--- src/rtl/pipe_reg_pkg.sv ---
// Shared definitions for the pipeline skid register: state encoding and
// default payload/counter widths.
package pipe_reg_pkg;

    typedef enum logic [1:0] {
        ST_EMPTY = 2'd0,
        ST_FULL  = 2'd1,
        ST_SKID  = 2'd2
    } pipe_state_e;

    localparam int unsigned DEFAULT_DATA_W = 32;
    localparam int unsigned DEFAULT_CNT_W  = 16;

endpackage

--- src/rtl/pipe_stage_skid_reg.sv ---
// Valid/ready pipeline register with an optional second (skid) entry that
// lets IN_READY be registered, plus a saturating stalled-cycle counter.
module pipe_stage_skid_reg
    import pipe_reg_pkg::*;
#(
    parameter int unsigned              DATA_W    = DEFAULT_DATA_W,
    parameter logic [DATA_W-1:0]        RESET_VAL = '0,
    parameter bit                       SKID_EN   = 1'b1,
    parameter int unsigned              CNT_W     = DEFAULT_CNT_W
) (
    input  logic              CLK,
    input  logic              RESET,
    input  logic              FLUSH,
    input  logic              IN_VALID,
    output logic              IN_READY,
    input  logic [DATA_W-1:0] IN_DATA,
    output logic              OUT_VALID,
    input  logic              OUT_READY,
    output logic [DATA_W-1:0] OUT_DATA,
    output logic [CNT_W-1:0]  STALL_CNT
);

    pipe_state_e       state_q, state_d;
    logic [DATA_W-1:0] main_q, main_d;
    logic [DATA_W-1:0] skid_q, skid_d;
    logic              in_ready_q, in_ready_d;
    logic [CNT_W-1:0]  stall_cnt_q, stall_cnt_d;

    logic              in_ready;
    logic              accept;
    logic              send;

    assign OUT_VALID = (state_q != ST_EMPTY);
    assign OUT_DATA  = main_q;
    assign STALL_CNT = stall_cnt_q;

    // Skid mode decouples IN_READY from OUT_READY; stall mode passes it through.
    assign in_ready = SKID_EN ? in_ready_q : (OUT_READY || !OUT_VALID);
    assign IN_READY = in_ready;

    assign accept = IN_VALID && in_ready;
    assign send   = OUT_VALID && OUT_READY;

    always_comb begin
        state_d = state_q;
        main_d  = main_q;
        skid_d  = skid_q;

        if (FLUSH) begin
            state_d = ST_EMPTY;
            main_d  = RESET_VAL;
            skid_d  = RESET_VAL;
        end else begin
            case (state_q)
                ST_EMPTY: begin
                    if (accept) begin
                        state_d = ST_FULL;
                        main_d  = IN_DATA;
                    end
                end
                ST_FULL: begin
                    if (accept && send) begin
                        main_d = IN_DATA;
                    end else if (accept && SKID_EN) begin
                        state_d = ST_SKID;
                        skid_d  = IN_DATA;
                    end else if (send) begin
                        // Main is reloaded with the bubble value so OUT_DATA stays clean while idle.
                        state_d = ST_EMPTY;
                        main_d  = RESET_VAL;
                    end
                end
                ST_SKID: begin
                    if (send) begin
                        state_d = ST_FULL;
                        main_d  = skid_q;
                        skid_d  = RESET_VAL;
                    end
                end
                default: begin
                    state_d = ST_EMPTY;
                    main_d  = RESET_VAL;
                    skid_d  = RESET_VAL;
                end
            endcase
        end

        in_ready_d = (state_d != ST_SKID);

        stall_cnt_d = stall_cnt_q;
        if (OUT_VALID && !OUT_READY && (stall_cnt_q != '1)) begin
            stall_cnt_d = stall_cnt_q + 1'b1;
        end
    end

    always_ff @(posedge CLK) begin
        if (RESET) begin
            state_q     <= ST_EMPTY;
            main_q      <= RESET_VAL;
            skid_q      <= RESET_VAL;
            in_ready_q  <= 1'b1;
            stall_cnt_q <= '0;
        end else begin
            state_q     <= state_d;
            main_q      <= main_d;
            skid_q      <= skid_d;
            in_ready_q  <= in_ready_d;
            stall_cnt_q <= stall_cnt_d;
        end
    end

endmodule

--- config.mk ---
export PLATFORM = ihp-sg13g2
export DESIGN_NAME = pipe_stage_skid_reg
export DESIGN_NICKNAME = d
export VERILOG_FILES = /design/src/rtl/pipe_reg_pkg.sv /design/src/rtl/pipe_stage_skid_reg.sv
export SDC_FILE = /design/constraint.sdc
export NUM_CORES = 1
export LEC_CHECK = 0
export ABC_AREA = 1
export BUFFER_PORTS_ARGS = -buffer_cell sg13g2_buf_2
export CORE_UTILIZATION = 40
export DETAILED_ROUTE_END_ITERATION = 8
export PLACE_DENSITY_LB_ADDON = 0.15
export SYNTH_ARGS = -nofsm -noshare
export SYNTH_HDL_FRONTEND = slang
export SYNTH_SLANG_ARGS = --single-unit
--- constraint.sdc ---
create_clock -name CLK -period 3.5 [get_ports CLK]
set_clock_uncertainty 0.15 [all_clocks]
set_input_delay 0.175 -clock CLK [delete_from_list [all_inputs] [get_ports CLK]]
set_output_delay 0.175 -clock CLK [all_outputs]
set_load 0.01 [all_outputs]
==> load_flow_metrics.sql <==
INSERT INTO impl_metrics (metric_group, metric, value, unit) VALUES
('critical_path', 'cell_by_cell_listing_of_the_critical_path', 'nand2_2 > nor3_2 > nand4_1 > nor3_2 > nand4_1 > nor3_2 > nand3_1 > nand2_2 > buf_1 > nand2_1 > nand2_1 > nor2b_1', ''),
('final_layout', 'final_cell_area', '10100', 'sq um'),
('yosys', 'post_synthesis_instance_area', '7653', 'sq um'),
('global_routing', 'grt_antenna_before_repair', '0', ''),
('final_layout', 'final_nets', '780', ''),
('floorplanning', 'core_region_area', '18750', 'sq um'),
('hold_path', 'worstHoldPathType', 'in -> reg', ''),
('final_layout', 'fin_cells', '754', ''),
('yosys', 'synth_seq_cells', '83', ''),
('status', 'violations', 'fanout limit', ''),
('routing', 'drt-total-wl', '15.66', 'mm'),
('critical_path', 'crit_path_end', 'STALL_CNT[4]', ''),
('critical_path', 'worstSetupStartpoint', 'STALL_CNT[0]', ''),
('floorplanning', 'initial_utilization', '40.82', '%'),
('timing', 'layout_worst_path_cycle_share', '65.82', '%'),
('critical_path', 'cp-start-kind', 'register', ''),
('yosys', 'synth.distinct_cells', '23', ''),
('routing', 'route.detailed.wl_per_inst', '20.77', 'um'),
('critical_path', 'crit_slowest_cell', 'sg13g2_nand4_1', ''),
('routing', 'iteration_0_drc_markers', '162', ''),
('global_routing', 'grt.total_usage', '7.272', '%'),
('global_routing', 'grt_pass1_vias', '4101', ''),
('clocking', 'post_cts.repair.setup_buffers', '0', ''),
('routing', 'drc', '0', ''),
('global_routing', 'grt_first_pass_wirelength', '25.27', 'mm'),
('clocking', 'clkSlewWorstSetupHoldPaths', '40', 'ps'),
('yosys', 'ys.warnings.count', '1', ''),
('yosys', 'netlist_instances', '511', ''),
('floorplanning', 'tap_cells', '0', ''),
('routing', 'route.layer.metal2.wl', '8.565', 'mm'),
('floorplanning', 'die_width', '173.3', 'um'),
('critical_path', 'critical_path.max_fanout', '8', ''),
('clocking', 'clock_tree_from_tritoncts', 'done', ''),
('routing', 'via_count', '3904', ''),
('timing', 'fanout_violations', '1', ''),
('clocking', 'cts_sinks', '83', ''),
('placement', 'preCtsSetupSlack', '1225', 'ps'),
('floorplanning', 'site_row_count', '36', ''),
('routing', 'detail_route.vias_per_cell', '5.178', ''),
('critical_path', 'worst-r2r-setup-slack', '1200', 'ps'),
('timing', 'final_hold_viol_count', '0', ''),
('clocking', 'cts.hold.buffers_added', '35', ''),
('clocking', 'worstSkewPairLatency', '340', 'ps'),
('placement', 'globalplace.congestion', '0.4959', ''),
('power_and_ir_drop', 'total_leakage_power', '578.5', 'nW'),
('routing', 'number_of_optimization_iterations_in_the_first_detailed_route_pass', '6', ''),
('global_routing', 'globalRouteOverflowTotal', '0', ''),
('timing', 'max_freq', '434.1', 'MHz'),
('routing', 'wl_metal3', '6.949', 'mm'),
('final_layout', 'diodes', '0', ''),
('power_and_ir_drop', 'peakVddDrop', '4958', 'uV'),
('final_layout', 'final_layout_size_suffix_gt1_share', '14.99', '%'),
('clocking', 'h-tree-depth', '4', ''),
('timing', 'finalMaxSlewViolations', '0', ''),
('timing', 'post_route_minimum_period', '2304', 'ps'),
('timing', 'fin_hold_ws', '50.85', 'ps'),
('placement', 'detailedPlacementHpwl', '12.05', 'mm'),
('critical_path', 'cp.required', '3580', 'ps'),
('timing', 'finalSetupTns', '0', 'ps'),
('placement', 'dpl.cell_count', '689', ''),
('global_routing', 'grt_max_degree', '17', ''),
('timing', 'worst_slew_pin_slew', '376.9', 'ps'),
('clocking', 'clock_tree.buffer_depth', '2', ''),
('placement', 'placed_cell_area', '9061', 'sq um'),
('critical_path', 'crit-reg2reg-capture', 'STALL_CNT[4]', ''),
('clocking', 'numCtsBuffers', '17', ''),
('critical_path', 'worst-endpoint-arrival', '2380', 'ps'),
('timing', 'timing.max_slew.rel_slack', '84.97', '%'),
('routing', 'ant_nets', '0', ''),
('critical_path', 'crit_path_max_incr_delay', '260', 'ps'),
('status', 'outcome', 'complete, but fails checks', '');
sequential cells by signal (all words and copies together), names as in the netlist:
| register | count |
|---|---|
| IN_READY | 1 |
| OUT_DATA | 32 |
| STALL_CNT | 16 |
| skid_q | 32 |
| state_q | 2 |
metrics by stage:
step	utilization, %	total power [W]
final	53.85	0.002104
after global routing	53.85	0.002183
after CTS	53.85	0.002124
after detailed placement	48.34	0.001480
after global placement	48.34	0.001478
after floorplan	-	0.001422
layout make-up:
type                    count  area (sq um)
fillers                  1137          8651
clock buffers              17         391.9
multi-input cells         330          2934
clock inverters            13         70.76
flip-flops and latches     83          4066
repair buffers            169          1700
inverters                  59         330.2
tie cells                  83         602.4
layer usage:
metal   track usage (%)  up-vias  part of all wire [%]
Metal1                -     2149                     -
Metal2            18.59     1726                    55
Metal4          0.07492        0                  0.94
Metal3            11.27       29                    44
Metal5                0        -                     0
cell usage after synthesis:
cell | count | area, sq um
sg13g2_a21oi_1 | 103 | 934.4
sg13g2_a22oi_1 | 1 | 10.85
sg13g2_buf_1 | 33 | 239.5
sg13g2_buf_2 | 1 | 9.072
sg13g2_buf_4 | 3 | 43.55
sg13g2_buf_8 | 1 | 23.59
sg13g2_dfrbpq_1 | 83 | 4066
sg13g2_inv_1 | 56 | 304.8
sg13g2_inv_2 | 2 | 14.52
sg13g2_inv_4 | 1 | 10.89
sg13g2_nand2_1 | 49 | 355.6
sg13g2_nand2_2 | 3 | 32.66
sg13g2_nand2b_1 | 2 | 18.14
sg13g2_nand2b_2 | 1 | 14.52
sg13g2_nand3_1 | 8 | 72.58
sg13g2_nand4_1 | 2 | 21.77
sg13g2_nor2_1 | 35 | 254.0
sg13g2_nor2b_1 | 9 | 81.65
sg13g2_nor3_1 | 55 | 499.0
sg13g2_nor3_2 | 3 | 48.99
sg13g2_o21ai_1 | 49 | 444.5
sg13g2_tiehi | 1 | 7.258
sg13g2_xnor2_1 | 10 | 145.2
critical path, delay by kind of cell (launching register included):
kind                   cells  cell delay, ps
DFF                        1             240
buffers and inverters      1             180
and+or+nand+nor           11            1630
cells by family (layout without fill, tap and decap cells):
kind of cell	count (synthesis)	count (layout)	synth area share [%]
flops	83	83	53.13
compound gates	153	153	18.16
simple gates	167	167	18.28
other cells	1	83	0.09483
xor+xnor	10	10	1.897
buf+inv	97	258	8.440
worst min path at each step:
stage | end | startpoint | depth (start not counted)
floorplan | skid_q[18] | skid_q[18] | 2
global placement | skid_q[2] | skid_q[2] | 2
finish | state_q[1] | OUT_READY | 6
detailed placement | skid_q[18] | skid_q[18] | 2
CTS | state_q[0] | OUT_READY | 6
global route | STALL_CNT[14] | OUT_READY | 5
power breakdown:
group	total [W]	internal, W	switching (W)
logic	0.000165	0.0000730	0.0000923
registers	0.00132	0.00131	0.0000105
clock network	0.000614	0.000356	0.000257
cells in the final DEF, fill, tap and decap left out:
| cell type | count |
|---|---|
| sg13g2_nand3_1 | 8 |
| sg13g2_dfrbpq_1 | 83 |
| sg13g2_o21ai_1 | 49 |
| sg13g2_nand2_1 | 49 |
| sg13g2_dlygate4sd3_1 | 35 |
| sg13g2_inv_2 | 2 |
| sg13g2_nand2b_1 | 2 |
| sg13g2_nand2_2 | 3 |
| sg13g2_xnor2_1 | 10 |
| sg13g2_nand2b_2 | 1 |
| sg13g2_nand4_1 | 2 |
| sg13g2_buf_1 | 48 |
| sg13g2_nor2b_1 | 9 |
| sg13g2_inv_1 | 69 |
| sg13g2_nor3_2 | 3 |
| sg13g2_buf_8 | 16 |
| sg13g2_buf_2 | 86 |
| sg13g2_tiehi | 83 |
| sg13g2_buf_4 | 1 |
| sg13g2_a21oi_1 | 103 |
| sg13g2_nor2_1 | 35 |
| sg13g2_inv_4 | 1 |
| sg13g2_nor3_1 | 55 |
| sg13g2_a22oi_1 | 1 |
No activity file was read; power rests on OpenSTA's default activity.
